Note: the PDK is modified. The flow below ran on IHP SG13G2 with a modified .lib file, in which the cells' delays, pin capacitances and power were randomly rescaled. The results are therefore not those of the original IHP SG13G2. The other PDK files (.lef, .gds, wire RC) are unchanged.

==> config.mk <==
export PLATFORM = ihp-sg13g2
export DESIGN_NAME = spi_register_controller
export DESIGN_NICKNAME = d
export VERILOG_FILES = /design/src/rtl/spi_register_controller.sv
export SDC_FILE = /design/constraint.sdc
export NUM_CORES = 1
export LEC_CHECK = 0
export ABC_AREA = 1
export BUFFER_PORTS_ARGS = -buffer_cell sg13g2_buf_2
export CAP_MARGIN = 20
export CORE_AREA = 25 25 146 149
export DETAILED_ROUTE_END_ITERATION = 10
export DIE_AREA = 0 0 171 174
export GPL_ROUTABILITY_DRIVEN = 1
export LIB_FILES = /design/modified/sg13g2_stdcell_typ_1p20V_25C.lib
export PLACE_DENSITY = 0.9
export SLEW_MARGIN = 20
export SYNTH_ARGS = -nofsm -noshare
export SYNTH_HDL_FRONTEND = slang
export SYNTH_SLANG_ARGS = --single-unit
==> constraint.sdc <==
create_clock -name system_clk -period 1.4 [get_ports system_clk]
set_input_delay 0.07 -clock system_clk [delete_from_list [all_inputs] [get_ports system_clk]]
set_output_delay 0.07 -clock system_clk [all_outputs]
set_load 0.02 [all_outputs]
==> src/rtl/spi_register_controller.sv <==
// Bridges one SPI command word per frame onto a single-master req/ack register bus.
// Responses are returned one frame later. Tracks ack timeouts, aborted frames and overruns.
module spi_register_controller #(
  parameter int ADDR_W  = 7,
  parameter int DATA_W  = 24,
  parameter int TIMEOUT = 255
) (
  input  logic                     system_clk,
  input  logic                     system_rst_n,
  input  logic                     spi_cs_stop,
  input  logic                     spi_value_valid,
  input  logic [ADDR_W+DATA_W:0]   spi_value_mosi,
  output logic [ADDR_W+DATA_W:0]   spi_value_miso,
  output logic                     bus_req,
  output logic                     bus_we,
  output logic [ADDR_W-1:0]        bus_addr,
  output logic [DATA_W-1:0]        bus_wdata,
  input  logic                     bus_ack,
  input  logic [DATA_W-1:0]        bus_rdata,
  output logic [7:0]               frame_errors,
  output logic [7:0]               overruns
);

  localparam int WIDTH = 1 + ADDR_W + DATA_W;
  localparam int CNT_W = (TIMEOUT > 1) ? $clog2(TIMEOUT) : 1;
  localparam logic [CNT_W-1:0] TO_LAST = CNT_W'(TIMEOUT - 1);

  localparam logic [0:0] IDLE = 1'b0;
  localparam logic [0:0] REQ  = 1'b1;

  localparam logic [1:0] ST_OK      = 2'b00;
  localparam logic [1:0] ST_OVERRUN = 2'b01;
  localparam logic [1:0] ST_TIMEOUT = 2'b10;
  localparam logic [1:0] ST_FRAME   = 2'b11;

  logic [0:0]       state;
  logic [CNT_W-1:0] wait_cnt;

  assign bus_req = (state == REQ);

  always_ff @(posedge system_clk or negedge system_rst_n) begin
    if (!system_rst_n) begin
      state          <= IDLE;
      wait_cnt       <= '0;
      bus_we         <= 1'b0;
      bus_addr       <= '0;
      bus_wdata      <= '0;
      spi_value_miso <= '0;
      frame_errors   <= '0;
      overruns       <= '0;
    end else begin
      case (state)
        IDLE: begin
          if (spi_value_valid) begin
            bus_we    <= spi_value_mosi[WIDTH-1];
            bus_addr  <= spi_value_mosi[WIDTH-2:DATA_W];
            bus_wdata <= spi_value_mosi[DATA_W-1:0];
            wait_cnt  <= '0;
            state     <= REQ;
          end else if (spi_cs_stop) begin
            spi_value_miso <= {ST_FRAME, {(ADDR_W-1){1'b0}}, {DATA_W{1'b0}}};
          end
        end
        default: begin
          // Completion and timeout are assigned after the overrun status so they take priority
          if (spi_value_valid)
            spi_value_miso <= {ST_OVERRUN, {(ADDR_W-1){1'b0}}, {DATA_W{1'b0}}};
          if (bus_ack) begin
            spi_value_miso <= {ST_OK, {(ADDR_W-1){1'b0}}, (bus_we ? bus_wdata : bus_rdata)};
            state          <= IDLE;
          end else if (wait_cnt == TO_LAST) begin
            spi_value_miso <= {ST_TIMEOUT, {(ADDR_W-1){1'b0}}, {DATA_W{1'b0}}};
            state          <= IDLE;
          end else begin
            wait_cnt <= wait_cnt + CNT_W'(1);
          end
        end
      endcase

      if (spi_value_valid && (state == REQ) && (overruns != 8'hFF))
        overruns <= overruns + 8'd1;
      if (spi_cs_stop && !spi_value_valid && (frame_errors != 8'hFF))
        frame_errors <= frame_errors + 8'd1;
    end
  end

endmodule

==> ihp-sg13g2_excerpts/config.mk <==
# Some lines of ihp-sg13g2/config.mk
# The design's config.mk overrides what is set with ?=.
export DONT_USE_CELLS += \
sg13g2_lgcp_1 \
sg13g2_sighold \
sg13g2_slgcp_1 \
sg13g2_dfrbp_2
export MIN_ROUTING_LAYER    ?= Metal2
export MAX_ROUTING_LAYER    ?= Metal5
==> ihp-sg13g2_excerpts/tech.lef <==
# Some lines of ihp-sg13g2/lef/sg13g2_tech.lef
LAYER Metal2
  TYPE ROUTING ;
  DIRECTION VERTICAL ;
  PITCH 0.48 ;
  WIDTH 0.20 ;
END Metal2
LAYER Metal3
  TYPE ROUTING ;
  DIRECTION HORIZONTAL ;
  PITCH 0.42 ;
  WIDTH 0.20 ;
END Metal3
LAYER Metal4
  TYPE ROUTING ;
  DIRECTION VERTICAL ;
  PITCH 0.48 ;
  WIDTH 0.20 ;
END Metal4
LAYER Metal5
  TYPE ROUTING ;
  DIRECTION HORIZONTAL ;
  PITCH 0.42 ;
  WIDTH 0.20 ;
END Metal5
# Some lines of ihp-sg13g2/lef/sg13g2_stdcell.lef
SITE CoreSite
  CLASS CORE ;
  SIZE 0.48 BY 3.78 ;
END CoreSite
==> ihp-sg13g2_excerpts/setRC.tcl <==
# Some lines of ihp-sg13g2/setRC.tcl
# kohm/um and pF/um, for estimates until the routed wires are extracted.
set_layer_rc -layer Metal2 -resistance 2.53519E-03 -capacitance 1.69121E-04
set_layer_rc -layer Metal3 -resistance 1.54329E-03 -capacitance 1.82832E-04
set_layer_rc -layer Metal4 -resistance 6.31424E-04 -capacitance 1.66454E-04
set_layer_rc -layer Metal5 -resistance 6.84051E-04 -capacitance 8.57431E-05
set_wire_rc -signal -resistance 2.07259E-03 -capacitance 1.73072E-04
set_wire_rc -clock -resistance 2.48603E-03 -capacitance 1.44812E-04
==> ihp-sg13g2_excerpts/modified/cells.lib <==
/* modified .lib: these are not the original PDK's values */
/* An excerpt, not the whole library; the values are the modified ones that the flow read. Cells:
   for some kinds of gate, the type with the most instances after synthesis (run 1). Some cells of
   the worst setup path after synthesis (run 1) are included. Delay tables are given for some arcs
   of that path, cut to the rows and columns near its slews and loads. Of an arc's conditions, only
   those that set its delay on the path are kept. Further tables are examples, with their first few
   index points only. Other cells, attributes and tables are omitted. */
/* /design/modified/sg13g2_stdcell_typ_1p20V_25C.lib (modified) */
library (sg13g2_stdcell_typ_1p20V_25C) {
  delay_model : table_lookup;
  capacitive_load_unit (1,pf);
  leakage_power_unit : "1pW";
  time_unit : "1ns";
  voltage_unit : "1V";
  nom_voltage : 1.2;
  power_lut_template (POWER_7x7ds1) {
    variable_1 : input_transition_time;
    variable_2 : total_output_net_capacitance;
  }
  lu_table_template (TIMING_DELAY_7x7ds1) {
    variable_1 : input_net_transition;
    variable_2 : total_output_net_capacitance;
  }
  power_lut_template (passive_POWER_7x1ds1) {
    variable_1 : input_transition_time;
  }
  cell (sg13g2_a21o_1) {
    area : 12.7008;
    pin (X) {
      direction : "output";
      function : "((A1*A2)+B1)";
      timing () {
        related_pin : "A2";
        timing_sense : positive_unate;
        timing_type : combinational;
        when : "!B1";
        cell_fall (TIMING_DELAY_7x7ds1) {
          index_1 ("0.0186, 0.0966");
          index_2 ("0.001, 0.0234");
          values ( \
            "0.116641, 0.191438", \
            "0.152893, 0.228453" \
          );
        }
      }
    }
    pin (A1) {
      direction : "input";
      capacitance : 0.0025817;
    }
    pin (A2) {
      direction : "input";
      capacitance : 0.00266697;
    }
    pin (B1) {
      direction : "input";
      capacitance : 0.00250005;
    }
  }
  cell (sg13g2_a21oi_1) {
    area : 9.072;
    cell_leakage_power : 53.8042;
    pin (Y) {
      direction : "output";
      function : "!((A1*A2)+B1)";
    }
    pin (A1) {
      direction : "input";
      capacitance : 0.00286322;
    }
    pin (A2) {
      direction : "input";
      capacitance : 0.00289702;
    }
    pin (B1) {
      direction : "input";
      capacitance : 0.00273438;
    }
  }
  cell (sg13g2_and2_1) {
    area : 9.072;
    cell_leakage_power : 60.5484;
    pin (X) {
      direction : "output";
      function : "(A*B)";
      timing () {
        related_pin : "A";
        timing_sense : positive_unate;
        timing_type : combinational;
        cell_rise (TIMING_DELAY_7x7ds1) {
          index_1 ("0.0186, 0.0966");
          index_2 ("0.001, 0.0234");
          values ( \
            "0.102761, 0.209377", \
            "0.152655, 0.26078" \
          );
        }
      }
    }
    pin (A) {
      direction : "input";
      capacitance : 0.00350873;
    }
    pin (B) {
      direction : "input";
      capacitance : 0.00349985;
    }
  }
  cell (sg13g2_buf_1) {
    area : 7.2576;
    cell_leakage_power : 73.9124;
    pin (X) {
      direction : "output";
      function : "A";
    }
    pin (A) {
      direction : "input";
      capacitance : 0.00289714;
    }
  }
  cell (sg13g2_buf_8) {
    area : 23.5872;
    pin (X) {
      direction : "output";
      function : "A";
      timing () {
        related_pin : "A";
        timing_sense : positive_unate;
        timing_type : combinational;
        cell_rise (TIMING_DELAY_7x7ds1) {
          index_1 ("0.174, 0.3294, 0.6408");
          index_2 ("0.001, 0.1872");
          values ( \
            "0.123007, 0.202026", \
            "0.159998, 0.243658", \
            "0.210999, 0.304598" \
          );
        }
      }
    }
    pin (A) {
      direction : "input";
      capacitance : 0.0109642;
    }
  }
  cell (sg13g2_dfrbpq_1) {
    area : 48.9888;
    cell_leakage_power : 418.623;
    pin (Q) {
      direction : "output";
      function : "IQ";
      timing () {
        related_pin : "CLK";
        timing_sense : non_unate;
        timing_type : rising_edge;
        cell_rise (TIMING_DELAY_7x7ds1) {
          index_1 ("0.0186, 0.0966");
          index_2 ("0.039, 0.0648");
          values ( \
            "0.294008, 0.373784", \
            "0.336479, 0.415857" \
          );
        }
      }
    }
    pin (CLK) {
      direction : "input";
      capacitance : 0.00407143;
      internal_power () {
        rise_power (passive_POWER_7x1ds1) {
          index_1 ("0.0186, 0.0966");
          values ( \
            "0.00607574, 0.00586328" \
          );
        }
      }
    }
    pin (D) {
      direction : "input";
      capacitance : 0.00208684;
    }
    pin (RESET_B) {
      direction : "input";
      capacitance : 0.00747739;
    }
    ff (IQ,IQN) {
      clear : "RESET_B'";
      clocked_on : "CLK";
      next_state : "D";
    }
  }
  cell (sg13g2_inv_1) {
    area : 5.4432;
    cell_leakage_power : 26.4613;
    pin (Y) {
      direction : "output";
      function : "!(A)";
    }
    pin (A) {
      direction : "input";
      capacitance : 0.00283878;
    }
  }
  cell (sg13g2_inv_4) {
    area : 10.8864;
    pin (Y) {
      direction : "output";
      function : "!(A)";
      timing () {
        related_pin : "A";
        timing_sense : negative_unate;
        timing_type : combinational;
        cell_fall (TIMING_DELAY_7x7ds1) {
          index_1 ("0.174, 0.3294");
          index_2 ("0.001, 0.0936");
          values ( \
            "0.0583035, 0.221375", \
            "0.072788, 0.295584" \
          );
        }
      }
    }
    pin (A) {
      direction : "input";
      capacitance : 0.0111089;
    }
  }
  cell (sg13g2_mux2_1) {
    area : 18.144;
    cell_leakage_power : 130.56;
    pin (X) {
      direction : "output";
      function : "(!S*A0)+(S*A1)";
      timing () {
        related_pin : "A0";
        timing_sense : positive_unate;
        timing_type : combinational;
        cell_rise (TIMING_DELAY_7x7ds1) {
          index_1 ("0.0186, 0.0966");
          index_2 ("0.001, 0.0234, 0.039");
          values ( \
            "0.0707639, 0.134018, 0.173778", \
            "0.102573, 0.166126, 0.205972" \
          );
        }
      }
    }
    pin (A0) {
      direction : "input";
      capacitance : 0.00316983;
    }
    pin (A1) {
      direction : "input";
      capacitance : 0.00328846;
    }
    pin (S) {
      direction : "input";
      capacitance : 0.00575735;
    }
  }
  cell (sg13g2_nand2_1) {
    area : 7.2576;
    cell_leakage_power : 64.9965;
    pin (Y) {
      direction : "output";
      function : "!(A*B)";
      internal_power () {
        related_pin : "B";
        rise_power (POWER_7x7ds1) {
          index_1 ("0.0186, 0.0966, 0.174");
          index_2 ("0.001, 0.0234, 0.039");
          values ( \
            "0.00107416, 0.00115541, 0.00114182", \
            "0.000990158, 0.00108045, 0.00108331", \
            "0.00105422, 0.00104649, 0.00106692" \
          );
        }
      }
    }
    pin (A) {
      direction : "input";
      capacitance : 0.00274163;
    }
    pin (B) {
      direction : "input";
      capacitance : 0.00282921;
    }
  }
  cell (sg13g2_nand2_2) {
    area : 10.8864;
    pin (Y) {
      direction : "output";
      function : "!(A*B)";
      timing () {
        related_pin : "A";
        timing_sense : negative_unate;
        timing_type : combinational;
        cell_rise (TIMING_DELAY_7x7ds1) {
          index_1 ("0.0186, 0.0966, 0.174");
          index_2 ("0.001, 0.0468, 0.078");
          values ( \
            "0.0222848, 0.0944955, 0.141772", \
            "0.0424794, 0.140994, 0.189911", \
            "0.0522369, 0.17763, 0.232337" \
          );
        }
      }
    }
    pin (A) {
      direction : "input";
      capacitance : 0.00531204;
    }
    pin (B) {
      direction : "input";
      capacitance : 0.00542747;
    }
  }
  cell (sg13g2_nor2_1) {
    area : 7.2576;
    cell_leakage_power : 51.4126;
    pin (Y) {
      direction : "output";
      function : "!(A+B)";
      internal_power () {
        related_pin : "B";
        rise_power (POWER_7x7ds1) {
          index_1 ("0.0186, 0.0966");
          index_2 ("0.001, 0.0234");
          values ( \
            "0.00193233, 0.00229375", \
            "0.00186016, 0.00207464" \
          );
        }
      }
    }
    pin (A) {
      direction : "input";
      capacitance : 0.0031319;
    }
    pin (B) {
      direction : "input";
      capacitance : 0.00300663;
    }
  }
  cell (sg13g2_nor3_2) {
    area : 16.3296;
    pin (Y) {
      direction : "output";
      function : "!(A+B+C)";
      timing () {
        related_pin : "B";
        timing_sense : negative_unate;
        timing_type : combinational;
        cell_rise (TIMING_DELAY_7x7ds1) {
          index_1 ("0.0186, 0.0966, 0.174");
          index_2 ("0.001, 0.0468");
          values ( \
            "0.0569338, 0.237068", \
            "0.0785344, 0.262669", \
            "0.0913484, 0.285714" \
          );
        }
      }
    }
    pin (A) {
      direction : "input";
      capacitance : 0.00593248;
    }
    pin (B) {
      direction : "input";
      capacitance : 0.00592435;
    }
    pin (C) {
      direction : "input";
      capacitance : 0.00573901;
    }
  }
  cell (sg13g2_o21ai_1) {
    area : 9.072;
    cell_leakage_power : 86.1152;
    pin (Y) {
      direction : "output";
      function : "!((A1+A2)*B1)";
      timing () {
        related_pin : "A1";
        timing_sense : negative_unate;
        timing_type : combinational;
        cell_rise (TIMING_DELAY_7x7ds1) {
          index_1 ("0.0186, 0.0966, 0.174");
          index_2 ("0.001, 0.0234");
          values ( \
            "0.108283, 0.362276", \
            "0.154464, 0.414772", \
            "0.184492, 0.459699" \
          );
        }
      }
    }
    pin (A1) {
      direction : "input";
      capacitance : 0.00428187;
    }
    pin (A2) {
      direction : "input";
      capacitance : 0.00424256;
    }
    pin (B1) {
      direction : "input";
      capacitance : 0.00407623;
    }
  }
  cell (sg13g2_tielo) {
    area : 7.2576;
    cell_leakage_power : 45.1214;
    pin (L_LO) {
      direction : "output";
      function : "0";
    }
  }
  cell (sg13g2_xnor2_1) {
    area : 14.5152;
    cell_leakage_power : 103.227;
    pin (Y) {
      direction : "output";
      function : "!(A^B)";
      timing () {
        related_pin : "A";
        timing_sense : non_unate;
        timing_type : combinational;
        cell_rise (TIMING_DELAY_7x7ds1) {
          index_1 ("0.0186, 0.0966, 0.174");
          index_2 ("0.001, 0.0234");
          values ( \
            "0.0723468, 0.247932", \
            "0.108977, 0.290715", \
            "0.131733, 0.327668" \
          );
        }
      }
    }
    pin (A) {
      direction : "input";
      capacitance : 0.00798294;
    }
    pin (B) {
      direction : "input";
      capacitance : 0.0072254;
    }
  }
}
# results with the modified .lib
Use of the excerpt's cells after synthesis (run 1)
{"cell": "nand2_1", "count": 105, "area_um2": 762.0}
{"cell": "dfrbpq_1", "count": 83, "area_um2": 4066.1}
{"cell": "nor2_1", "count": 46, "area_um2": 333.8}
{"cell": "nand2_2", "count": 41, "area_um2": 446.3}
{"cell": "inv_1", "count": 36, "area_um2": 196.0}
{"cell": "o21ai_1", "count": 24, "area_um2": 217.7}
{"cell": "a21oi_1", "count": 20, "area_um2": 181.4}
{"cell": "buf_1", "count": 17, "area_um2": 123.4}
{"cell": "mux2_1", "count": 15, "area_um2": 272.2}
{"cell": "and2_1", "count": 7, "area_um2": 63.5}
{"cell": "xnor2_1", "count": 6, "area_um2": 87.1}
{"cell": "nor3_2", "count": 4, "area_um2": 65.3}
{"cell": "buf_8", "count": 3, "area_um2": 70.8}
{"cell": "a21o_1", "count": 2, "area_um2": 25.4}
{"cell": "inv_4", "count": 1, "area_um2": 10.9}
{"cell": "tielo", "count": 1, "area_um2": 7.3}
{"cell": "types not in the excerpt (11)", "count": 45, "area_um2": 439.0}
{"cell": "total", "count": 456, "area_um2": 7368.2}

Slew, load and delay along the worst setup path after synthesis (run 1)
No wires, ideal clock.
{"block": "synth_path_start", "kind": "reg-to-reg", "launch_clock_arrival_ns": 0.0000}
{"cell": "dfrbpq_1", "pins": "CLK -> Q", "edge_in_out": "rise -> rise", "in_slew_ns": 0.0000, "output_load_pF": 0.0432, "cell_delay_ns": 0.2969, "t_out_ns": 0.2969}
{"cell": "inv_4", "pins": "A -> Y", "edge_in_out": "rise -> fall", "in_slew_ns": 0.2026, "output_load_pF": 0.0137, "cell_delay_ns": 0.0849, "t_out_ns": 0.3818}
{"cell": "buf_8", "pins": "A -> X", "edge_in_out": "fall -> fall", "in_slew_ns": 0.0636, "output_load_pF": 0.0338, "cell_delay_ns": 0.1000, "t_out_ns": 0.4818}
{"cell": "a21o_1", "pins": "A2 -> X", "edge_in_out": "fall -> fall", "in_slew_ns": 0.0308, "output_load_pF": 0.0089, "cell_delay_ns": 0.1486, "t_out_ns": 0.6304}
{"cell": "nor3_2", "pins": "B -> Y", "edge_in_out": "fall -> rise", "in_slew_ns": 0.0518, "output_load_pF": 0.0393, "cell_delay_ns": 0.2181, "t_out_ns": 0.8485}
{"cell": "buf_8", "pins": "A -> X", "edge_in_out": "rise -> rise", "in_slew_ns": 0.2438, "output_load_pF": 0.0545, "cell_delay_ns": 0.1629, "t_out_ns": 1.0114}
{"cell": "nand2_2", "pins": "A -> Y", "edge_in_out": "rise -> fall", "in_slew_ns": 0.0512, "output_load_pF": 0.0052, "cell_delay_ns": 0.0508, "t_out_ns": 1.0622}
{"cell": "nand2_2", "pins": "A -> Y", "edge_in_out": "fall -> rise", "in_slew_ns": 0.0433, "output_load_pF": 0.0021, "cell_delay_ns": 0.0306, "t_out_ns": 1.0928}
{"block": "synth_path_end", "t_arrival_ns": 1.0928, "required_time_ns": 1.2653, "setup_slack_ns": 0.1725}

# results with the modified .lib
==> insert_results.sql, run 1 <==
INSERT INTO impl_metrics (metric_group, metric, value, unit) VALUES
('power_and_ir_drop', 'cellPowerDensity', '614', 'nW/um^2'),
('run', 'timing.max_cap.violations', '0', ''),
('worst_setup_path', 'slowest_delay', '270', 'ps'),
('global_route', 'first_global_vias', '3810', ''),
('drt', 'detail_route.first_pass.iterations', '6', ''),
('global_route', 'number_of_antenna_violations_at_the_first_check_in_global_routing', '0', ''),
('clock_network', 'post_cts.repair.setup_buffers', '0', ''),
('die', 'die_outline_area', '29800', 'um^2'),
('yosys', 'synth.lib_cells_used.distinct', '27', ''),
('worst_setup_path', 'crit_path_end_kind', 'flip-flop', ''),
('sta', 'fin_max_slew_vios', '0', ''),
('die', 'placementRows', '32', ''),
('final_layout', 'final.fill_count', '618', ''),
('power_and_ir_drop', 'power_report.internal_total', '4040', 'uW'),
('outcome', 'violations_in_the_final_reports', 'max-fanout violations', ''),
('sta', 'slew-limit-headroom', '87.3', '%'),
('sta', 'rsz_0062_raised_after_global_routing', 'no', ''),
('power_and_ir_drop', 'switching_share', '35.4', '%'),
('drt', 'viasPerCell', '5.49', ''),
('placed_design', 'post-dp-hpwl', '14000', 'um'),
('worst_setup_path', 'crit_top_cell', 'nand2_2', ''),
('die', 'height_of_the_chip', '174', 'um'),
('sta', 'final_period_minus_worst_setup_slack', '1300', 'ps'),
('die', 'ios', '142', ''),
('power_and_ir_drop', 'clock_share_of_power', '32.3', '%'),
('power_and_ir_drop', 'peakVddDrop', '9.96', 'mV'),
('placed_design', 'final_estimated_routing_congestion_in_global_placement', '0.577', ''),
('global_route', 'groute.layer.metal3.usage', '12.2', '%'),
('drt', 'detail_route.drc_violations', '0', ''),
('clock_network', 'clock_sink_count', '83', ''),
('outcome', 'outcome', 'finished with violations', ''),
('yosys', 'synth.avg_cell_area', '16.2', 'um^2'),
('sta', 'maxClockFrequency', '0.772', 'GHz'),
('global_route', 'grt_overflow_total', '0', ''),
('power_and_ir_drop', 'power.share.combinational', '28.3', '%'),
('clock_network', 'cts_tree', 'done', ''),
('sta', 'finalSetupViolations', '0', ''),
('worst_setup_path', 'critical_path_arrival', '1560', 'ps'),
('drt', 'initialDrtViolationCount', '226', ''),
('worst_setup_path', 'crit_buf_inv', '2', ''),
('sta', 'setup_total_neg_slack', '0', 'ps'),
('min_path', 'hold_path.class', 'in2reg', ''),
('sta', 'fanout_violations', '1', ''),
('global_route', 'grt_usage', '8.75', '%'),
('placed_design', 'numPlacedInstances', '619', ''),
('sta', 'timing.final.crit_share', '92.5', '%'),
('power_and_ir_drop', 'cellLeakagePower', '0.276', 'uW'),
('sta', 'final.setup_skew', '4.70', 'ps'),
('drt', 'avg_wl_per_cell', '27.6', 'um'),
('clock_network', 'h_tree_level_count', '4', ''),
('yosys', 'cells_after_synthesis', '456', ''),
('final_layout', 'stdcell_count', '699', ''),
('worst_setup_path', 'timing.critical_path.cells', 'inv_4 > nor2_1 > a21o_1 > nor3_2 > buf_1 > nand2_2 > nand2_2', ''),
('power_and_ir_drop', 'total_switching_power', '2220', 'uW'),
('clock_network', 'cts.root.buffer_cell', 'buf_4', ''),
('power_and_ir_drop', 'p_total', '6260', 'uW'),
('die', 'initial_utilization', '50.6', '%'),
('die', 'core_area', '14600', 'um^2'),
('yosys', 'yosysSeqAreaShare', '55.2', '%'),
('worst_setup_path', 'critPathLaunchType', 'flip-flop', ''),
('final_layout', 'number_of_nets_at_the_end_of_the_flow', '749', ''),
('die', 'die-width', '171', 'um'),
('drt', 'routed-via-count', '3837', ''),
('drt', 'drt_wl_total', '19300', 'um'),
('global_route', 'grt_max_degree', '17', ''),
('power_and_ir_drop', 'seq_power_share', '39.5', '%'),
('worst_setup_path', 'timing.critical_path.fanout_max', '7', ''),
('global_route', 'globalRoutemetal4Util', '0.519', '%'),
('final_layout', 'antennaDiodeCount', '0', ''),
('final_layout', 'layout_commonest_cell', 'buf_2', ''),
('yosys', 'warning_count_from_the_yosys_run', '1', '');
worst reg2reg max path, stage by stage (launching register included):
cell and delay (ps):
dfrbpq_1 270, inv_4 80, nor2_1 70, a21o_1 160, nor3_2 220, buf_1 250
nand2_2 90, nand2_2 40
flip-flops by register name (all words and copies together) (netlist names):
| register | flops |
|---|---|
| bus_we | 1 |
| overruns | 8 |
| bus_addr | 7 |
| bus_req | 1 |
| bus_wdata | 24 |
| wait_cnt | 8 |
| frame_errors | 8 |
| spi_value_miso | 26 |
stage by stage:
stage          setup WS [ps]  area, um^2  hold slack, ps  utilization, %
4_1_cts                 50.3       10200            1.11            69.9
2_1_floorplan            173        7400             178               -
6_report                 104       10200            17.1            69.9
5_1_grt                 9.43       10200            7.74            69.9
3_5_place_dp            91.1        8790             265            60.3
3_3_place_gp             147        8790             265            60.3
logic make-up (layout without fill, tap and decap cells):
logic type | after synthesis | in the layout | share of synthesized area (%)
AND/OR/NAND/NOR | 239 | 239 | 27.2
flip-flops | 83 | 83 | 55.2
buffers and inverters | 60 | 298 | 5.76
AO/OA/AOI/OAI | 49 | 49 | 6.30
multiplexers | 15 | 15 | 3.69
XOR/XNOR | 9 | 9 | 1.77
other | 1 | 6 | 0.0985
cell usage after synthesis (all sizes together):
library cell / count / area share [%]
mux2: 15 / 3.7
dfrbpq: 83 / 55
and2: 7 / 0.86
a21oi: 22 / 2.9
nand2: 146 / 16
nand2b: 3 / 0.37
nor3: 17 / 2.5
a22oi: 1 / 0.15
buf: 21 / 2.8
nor4: 1 / 0.15
o21ai: 24 / 3.0
tielo: 1 / 0.098
xor2: 3 / 0.59
nand3: 2 / 0.25
nor2: 48 / 4.8
xnor2: 6 / 1.2
inv: 39 / 3.0
nor2b: 15 / 1.8
a21o: 2 / 0.34
cell type report:
class                           count  area, um^2  area share (%)
Multi-Input combinational cell    312        2880            28.2
Clock buffer                       30         581            5.70
Inverter                           39         221            2.17
Sequential cell                    83        4070            39.9
Tie cell                            6        43.5           0.427
Timing Repair Buffer              229        2400            23.6
layer usage:
metal   share of wire [%]  vias up  wire length (um)
Metal1                  -     1962                 -
Metal2                 56     1754             10800
Metal3                 40      121              7630
Metal4                4.8        0               935
Metal5                  0        -                 0
timing repair:
item,in CTS,in global routing
endpoints found under the hold margin,51,0
setup endpoints to repair,0,10
hold buffers,50,0
gates resized for setup,0,2
power by group through the flow:
| stage | Clock, uW | Sequential [uW] | Combinational (uW) |
|---|---|---|---|
| after floorplan | 0 | 2700 | 657 |
| after global placement | 0 | 2460 | 1610 |
| after detailed placement | 0 | 2490 | 1660 |
| after CTS | 2050 | 2470 | 1760 |
| after global routing | 2140 | 2520 | 1930 |
| final | 2020 | 2470 | 1770 |
final timing paths:
kind | startpoint | endpoint | slack, ps | cells after the start
hold / removal | bus_ack | spi_value_miso[31] | 20 | 5
setup / recovery | bus_req | spi_value_miso[16] | 100 | 7
hold reg to reg | spi_value_miso[2] | spi_value_miso[2] | 330 | 2
setup reg to reg | bus_req | spi_value_miso[16] | 100 | 7
min in group asynchronous | system_rst_n | bus_addr[2] | 340 | 2
max in group asynchronous | system_rst_n | wait_cnt[6] | 570 | 4
(Power assumes the default switching activity.)
==> run 2: changes to the inputs <==
ABC_AREA = not set   (was 1)
CORE_AREA = 25 25 142 145   (was 25 25 146 149)
DIE_AREA = 0 0 167 170   (was 0 0 171 174)
PLACE_DENSITY = 0.91   (was 0.9)
# results with the modified .lib
==> run 2 against run 1 <==
The run still ends with max-fanout violations unresolved. Combinational power decreased by 6%. Synthesized cell count decreased by 24%. Sequential cell count unchanged. Clock-buffer cell count unchanged. Setup slack got worse by 63 ps. Sequential share of layout area increased by 1.2 points. Cell count decreased by 14%. Core utilization increased by 2.8 points. First-iteration DRC count decreased by 19%. Clock skew increased by 2.1 ps. Largest cell class unchanged. Highest routed layer unchanged.
==> insert_results.sql, run 2 <==
INSERT INTO impl_metrics (metric_group, metric, value, unit) VALUES
('outcome', 'outcome', 'finished with violations', ''),
('outcome', 'violations_in_the_final_reports', 'max-fanout violations', ''),
('final_layout', 'drive_above_1_share', '31.7', '%'),
('worst_setup_path', 'timing.critical_path.fanout_max', '6', ''),
('clock_network', 'cts-buffers-inserted', '17', ''),
('yosys', 'synth.avg_cell_area', '19.7', 'um^2'),
('final_layout', 'largest_register_ff_count', '26', ''),
('global_route', 'grt_usage', '8.40', '%'),
('yosys', 'synth.lib_cells_used.distinct', '26', ''),
('run', 'timing.max_cap.violations', '0', ''),
('sta', 'number_of_hold_slack_violations_in_the_final_timing_report', '0', ''),
('global_route', 'number_of_antenna_violations_at_the_first_check_in_global_routing', '0', ''),
('drt', 'detail_route.drc_violations', '0', ''),
('placed_design', 'final_estimated_routing_congestion_in_global_placement', '0.569', ''),
('yosys', 'yosysSeqAreaShare', '59.6', '%'),
('drt', 'viasPerCell', '5.75', ''),
('die', 'ios', '142', ''),
('drt', 'metal3_wirelength_from_detailed_routing', '7060', 'um'),
('yosys', 'synth.ff_latch_count', '83', ''),
('sta', 'fin_hold_ws', '12.3', 'ps'),
('drt', 'detail_route.first_pass.iterations', '4', ''),
('final_layout', 'number_of_nets_at_the_end_of_the_flow', '650', ''),
('clock_network', 'clock_path_buffers', '2', ''),
('drt', 'drt_wl_total', '17900', 'um'),
('yosys', 'postSynth.topFlopCell', 'dfrbpq_1', ''),
('worst_setup_path', 'crit_path_end_kind', 'flip-flop', ''),
('drt', 'routed-via-count', '3450', ''),
('sta', 'worst_slew_pin_slew', '350', 'ps'),
('drt', 'avg_wl_per_cell', '29.8', 'um'),
('yosys', 'warning_count_from_the_yosys_run', '1', ''),
('clock_network', 'clock_sink_count', '83', ''),
('global_route', 'grt_max_degree', '17', ''),
('sta', 'fanout_violations', '1', ''),
('die', 'die_outline_area', '28400', 'um^2'),
('worst_setup_path', 'critical_path_arrival', '1620', 'ps'),
('final_layout', 'layout_commonest_cell', 'buf_2', ''),
('placed_design', 'postPlaceCellArea', '8280', 'um^2'),
('yosys', 'synth_area_leader_cell', 'dfrbpq_1', ''),
('sta', 'finalSetupViolations', '0', ''),
('final_layout', 'flow.area_growth_from_synthesis', '45.1', '%'),
('worst_setup_path', 'crit_type', 'reg2reg', ''),
('drt', 'detail_route_metal4_wl', '430', 'um'),
('die', 'height_of_the_chip', '170', 'um'),
('worst_setup_path', 'cp_data_required_time', '1660', 'ps'),
('drt', 'antenna_violating_nets_post_route', '0', ''),
('drt', 'metal2Wirelength', '10400', 'um'),
('final_layout', 'final_cell_mix', '148 x buf_2, 80 x dfrbpq_1, 58 x dlygate4sd3_1', ''),
('final_layout', 'top_register', 'spi_value_miso', ''),
('sta', 'final.setup_skew', '6.76', 'ps'),
('yosys', 'yosys.area.top_type_share', '59.6', '%'),
('sta', 'final_period_minus_worst_setup_slack', '1360', 'ps'),
('die', 'initial_utilization', '50.1', '%'),
('sta', 'maxClockFrequency', '0.736', 'GHz'),
('clock_network', 'h_tree_level_count', '4', ''),
('global_route', 'grt_overflow_total', '0', ''),
('final_layout', 'layout.cell_area.non_filler', '9900', 'um^2'),
('yosys', 'synth.most_common_cell', 'dfrbpq_1', ''),
('final_layout', 'finalCoreUtilization', '72.8', '%'),
('sta', 'timing.final.crit_share', '97.0', '%'),
('yosys', 'cells_after_synthesis', '346', ''),
('clock_network', 'cts_tree', 'done', ''),
('die', 'placementRows', '31', ''),
('die', 'floorplan.tapcells', '0', ''),
('yosys', 'yosys-top-cells-count', '83 x dfrbpq_1, 38 x a21oi_1, 38 x mux2_1', ''),
('min_path', 'hold_path.class', 'in2reg', ''),
('global_route', 'grt_pass1_wl', '26500', 'um'),
('power_and_ir_drop', 'cellPowerDensity', '629', 'nW/um^2'),
('placed_design', 'post-dp-hpwl', '13100', 'um'),
('die', 'core_area', '13600', 'um^2'),
('final_layout', 'largestRegisters', 'spi_value_miso (26), bus_wdata (24)', ''),
('sta', 'slew-limit-headroom', '86.0', '%'),
('clock_network', 'cts.root.buffer_cell', 'buf_4', ''),
('yosys', 'largest_cells_by_area_after_synthesis', 'dfrbpq_1 60%, mux2_1 10%, a21oi_1 5.1%, a21o_1 4.8%, nand2b_1 4.0%', ''),
('power_and_ir_drop', 'peakVddDrop', '8.27', 'mV'),
('clock_network', 'cts.clk_slew.worst_paths', '40', 'ps'),
('die', 'die-width', '167', 'um'),
('placed_design', 'placement.io_buffers', '135', ''),
('yosys', 'synth.cell_area', '6830', 'um^2'),
('clock_network', 'clkLatencyLatePin', '390', 'ps'),
('power_and_ir_drop', 'cellLeakagePower', '0.245', 'uW'),
('final_layout', 'final.fill_count', '536', ''),
('worst_setup_path', 'critPathLaunchType', 'flip-flop', ''),
('sta', 'fin_max_slew_vios', '0', ''),
('final_layout', 'antennaDiodeCount', '0', ''),
('global_route', 'first_global_vias', '3537', ''),
('drt', 'initialDrtViolationCount', '182', '');
## run 2: path summary, 6_finish.rpt
path / start / cells after the start / slack [ps] / endpoint
max reg2reg: wait_cnt[4] / 6 / 40 / spi_value_miso[19]
max: wait_cnt[4] / 6 / 40 / spi_value_miso[19]
min: bus_ack / 4 / 10 / bus_req
min in group asynchronous: system_rst_n / 2 / 60 / spi_value_miso[5]
min reg2reg: bus_addr[4] / 1 / 350 / bus_addr[4]
max in group asynchronous: system_rst_n / 3 / 910 / wait_cnt[3]
## run 2: per-layer routing
metal   global-route usage (%)  part of all wire (%)  up-vias
Metal5                       0                     0        -
Metal4                  0.0796                   2.4        0
Metal1                       -                     -     1746
Metal2                    23.3                    58     1641
Metal3                    11.7                    39       63
## run 2: critical path: stages, from the launching register on
cell	delay (ps)
dfrbpq_2	240
nand4_1	210
nor4_2	160
o21ai_1	220
buf_4	170
buf_8	100
a21o_1	150
## run 2: power by group
group | internal (uW) | switching, uW
Clock | 1200 | 827
Combinational | 713 | 961
Sequential | 2160 | 364
## run 2: area by class of cell
| type | instances | area (um^2) | area share (%) |
|---|---|---|---|
| Sequential cell | 83 | 4070 | 41.1 |
| Timing Repair Buffer | 239 | 2600 | 26.3 |
| Multi-Input combinational cell | 231 | 2550 | 25.7 |
| Clock buffer | 30 | 581 | 5.86 |
| Inverter | 11 | 59.9 | 0.605 |
| Tie cell | 6 | 43.5 | 0.440 |
## run 2: repair_timing
item	in CTS	in global routing
gates resized for setup	0	15
pin swaps	2	4
setup buffers	1	3
hold endpoints to repair	59	0
setup endpoints to repair	19	21
hold buffers	58	0
## run 2: cells by family (layout without fill, tap and decap cells)
| group | Yosys count | after routing | synth area share, % |
|---|---|---|---|
| simple gates | 113 | 113 | 14.5 |
| flops | 83 | 83 | 59.6 |
| compound gates | 73 | 73 | 11.2 |
| mux | 38 | 38 | 10.1 |
| buf+inv | 31 | 280 | 3.08 |
| xor+xnor | 7 | 7 | 1.49 |
| other cells | 1 | 6 | 0.106 |
## run 2: through the flow
stage	setup TNS [ps]	setup slack, ps	cells	power (uW)
floorplan	0	37.3	351	3230
global placement	0	92.4	508	3970
detailed placement	-407	-35.9	508	4060
CTS	0	0.923	597	6200
global route	-810	-53.2	600	6540
finish	0	41.4	600	6230
==> run 3: changes to the inputs <==
clock period = 1.36 ns   (was 1.4 ns; I/O delays follow)
# results with the modified .lib
==> run 3 against run 2 <==
The run still ends with max-fanout violations unresolved. Maximum frequency about the same. Combinational power up 2%. Sequential share of layout area is 0.099 points lower. Critical endpoint is now spi_value_miso[18].
==> insert_results.sql, run 3 (same netlist as run 2, synthesis figures left out) <==
INSERT INTO impl_metrics (metric_group, metric, value, unit) VALUES
('sta', 'final_period_minus_worst_setup_slack', '1360', 'ps'),
('die', 'placementRows', '31', ''),
('sta', 'slew-limit-headroom', '86.4', '%'),
('min_path', 'worst_hold_launch', 'bus_rdata[16]', ''),
('run', 'timing.max_cap.violations', '0', ''),
('final_layout', 'area_taken_by_multi_input_logic_gates', '2560', 'um^2'),
('power_and_ir_drop', 'cellLeakagePower', '0.243', 'uW'),
('placed_design', 'final_estimated_routing_congestion_in_global_placement', '0.554', ''),
('sta', 'finalSetupViolations', '0', ''),
('worst_setup_path', 'critical_path_arrival', '1620', 'ps'),
('placed_design', 'placement.io_buffers', '135', ''),
('drt', 'avg_wl_per_cell', '30.5', 'um'),
('global_route', 'number_of_antenna_violations_at_the_first_check_in_global_routing', '0', ''),
('worst_setup_path', 'cp_data_required_time', '1620', 'ps'),
('sta', 'number_of_hold_slack_violations_in_the_final_timing_report', '0', ''),
('clock_network', 'cts-buffers-inserted', '17', ''),
('final_layout', 'largest_register_ff_count', '26', ''),
('worst_setup_path', 'timing.critical_path.cells', 'nand4_1 > nor4_2 > o21ai_1 > buf_2 > buf_4 > a21o_1', ''),
('worst_setup_path', 'critPathLaunch', 'wait_cnt[4]', ''),
('final_layout', 'flow.area_growth_from_synthesis', '45.6', '%'),
('final_layout', 'drive_above_1_share', '32.2', '%'),
('global_route', 'grt_pass1_wl', '27000', 'um'),
('outcome', 'violations_in_the_final_reports', 'max-fanout violations', ''),
('power_and_ir_drop', 'peakVddDrop', '8.31', 'mV'),
('global_route', 'grt_usage', '8.65', '%'),
('clock_network', 'cts.clk_slew.worst_paths', '40', 'ps'),
('clock_network', 'clkLatencyLatePin', '390', 'ps'),
('final_layout', 'area.sequential', '4080', 'um^2'),
('placed_design', 'post-dp-hpwl', '13100', 'um'),
('drt', 'detail_route.first_pass.iterations', '4', ''),
('drt', 'drt_wl_total', '18600', 'um'),
('worst_setup_path', 'regToRegStartpoint', 'wait_cnt[4]', ''),
('worst_setup_path', 'timing.critical_path.fanout_max', '7', ''),
('die', 'ios', '142', ''),
('sta', 'final.setup_skew', '3.69', 'ps'),
('final_layout', 'largestRegisters', 'spi_value_miso (26), bus_wdata (24)', ''),
('die', 'floorplan.tapcells', '0', ''),
('final_layout', 'layout_commonest_cell', 'buf_2', ''),
('die', 'die_outline_area', '28400', 'um^2'),
('sta', 'worst_slew_pin_slew', '341', 'ps'),
('sta', 'rsz_0062_raised_after_global_routing', 'yes', ''),
('global_route', 'grt_overflow_total', '0', ''),
('outcome', 'outcome', 'finished with violations', ''),
('worst_setup_path', 'crit_type', 'reg2reg', ''),
('final_layout', 'final_cell_mix', '151 x buf_2, 78 x dfrbpq_1, 57 x dlygate4sd3_1', ''),
('clock_network', 'clock_path_buffers', '2', ''),
('clock_network', 'cts_tree', 'done', ''),
('die', 'core_area', '13600', 'um^2'),
('sta', 'timing.final.crit_share', '99.9', '%'),
('final_layout', 'antennaDiodeCount', '0', ''),
('drt', 'routed-via-count', '3513', ''),
('final_layout', 'final.fill_count', '523', ''),
('global_route', 'first_global_vias', '3526', ''),
('power_and_ir_drop', 'cellPowerDensity', '642', 'nW/um^2'),
('final_layout', 'number_of_nets_at_the_end_of_the_flow', '658', ''),
('worst_setup_path', 'critPathLaunchType', 'flip-flop', ''),
('sta', 'fin_max_slew_vios', '0', ''),
('drt', 'initialDrtViolationCount', '232', ''),
('drt', 'viasPerCell', '5.78', ''),
('worst_setup_path', 'slowest_delay', '220', 'ps'),
('drt', 'detail_route.drc_violations', '0', ''),
('power_and_ir_drop', 'p_total', '6380', 'uW'),
('final_layout', 'top_register', 'spi_value_miso', ''),
('clock_network', 'h_tree_level_count', '4', ''),
('die', 'height_of_the_chip', '170', 'um'),
('clock_network', 'cts.root.buffer_cell', 'buf_4', ''),
('worst_setup_path', 'slowest_stage', 'dfrbpq_2', ''),
('drt', 'antenna_violating_nets_post_route', '0', ''),
('sta', 'fanout_violations', '1', ''),
('sta', 'maxClockFrequency', '0.736', 'GHz'),
('min_path', 'hold_path.class', 'in2reg', ''),
('global_route', 'grt_max_degree', '17', ''),
('clock_network', 'clock_sink_count', '83', ''),
('worst_setup_path', 'crit_path_end_kind', 'flip-flop', ''),
('sta', 'setup_total_neg_slack', '0', 'ps'),
('die', 'die-width', '167', 'um'),
('die', 'initial_utilization', '50.1', '%');
run 3: changes by cell type in the layout (fill, tap and decap cells not counted), sizes merged:
cell	before	now
dlygate4sd3	58	57
buf	211	220
run 3: power breakdown:
group / internal, uW / total, uW / switching (uW)
clock: 1240 / 2080 / 845
combinational: 718 / 1710 / 991
sequential: 2230 / 2590 / 364
total: 4190 / 6380 / 2200
run 3: final timing paths:
check | end | slack (ps) | cells past startpoint
worst max register to register | spi_value_miso[18] | 2 | 6
worst max-delay path | spi_value_miso[18] | 2 | 6
max in group asynchronous | frame_errors[5] | 500 | 4
worst min register to register | bus_addr[6] | 340 | 1
worst min-delay path | spi_value_miso[16] | 10 | 4
min in group asynchronous | overruns[7] | 360 | 2
run 3: what timing repair did:
action | in CTS | in global routing
pin swaps | 3 | 12
gates resized for setup | 4 | 12
setup buffers | 9 | 5
setup endpoints to repair | 15 | 27
hold buffers | 56 | 1
hold endpoints to repair | 59 | 1
run 3: layout make-up:
class	count	share of cell area, %
sequential	83	41.0
clock buffer	30	5.84
tie	6	0.438
timing repair buffer	247	26.3
inverter	11	0.603
multi-input combinational	231	25.8
run 3: worst max-delay path: cells and delay by family (launching register included):
kind            cells  cell delay [ps]
buf+inv             2              270
flops               1              220
compound gates      2              360
simple gates        2              390
run 3: per-layer routing:
layer	vias up	routed length [um]	global-route usage, %
Metal5	-	0	0
Metal3	121	7310	12.2
Metal1	1757	-	-
Metal2	1635	10600	23.6
Metal4	0	597	0.143
run 3: per-stage QoR:
step / worst slack [ps] / instance area, um^2 / hold WS, ps / cells / utilization [%]
floorplan: 2.69 / 6860 / 176 / 351 / -
global placement: 52.6 / 8290 / 262 / 510 / 60.9
detailed placement: -87.2 / 8290 / 264 / 510 / 60.9
CTS: 6.79 / 9860 / 4.86 / 605 / 72.4
global route: -115 / 9940 / 0.238 / 608 / 73.0
finish: 1.78 / 9940 / 13.5 / 608 / 73.0
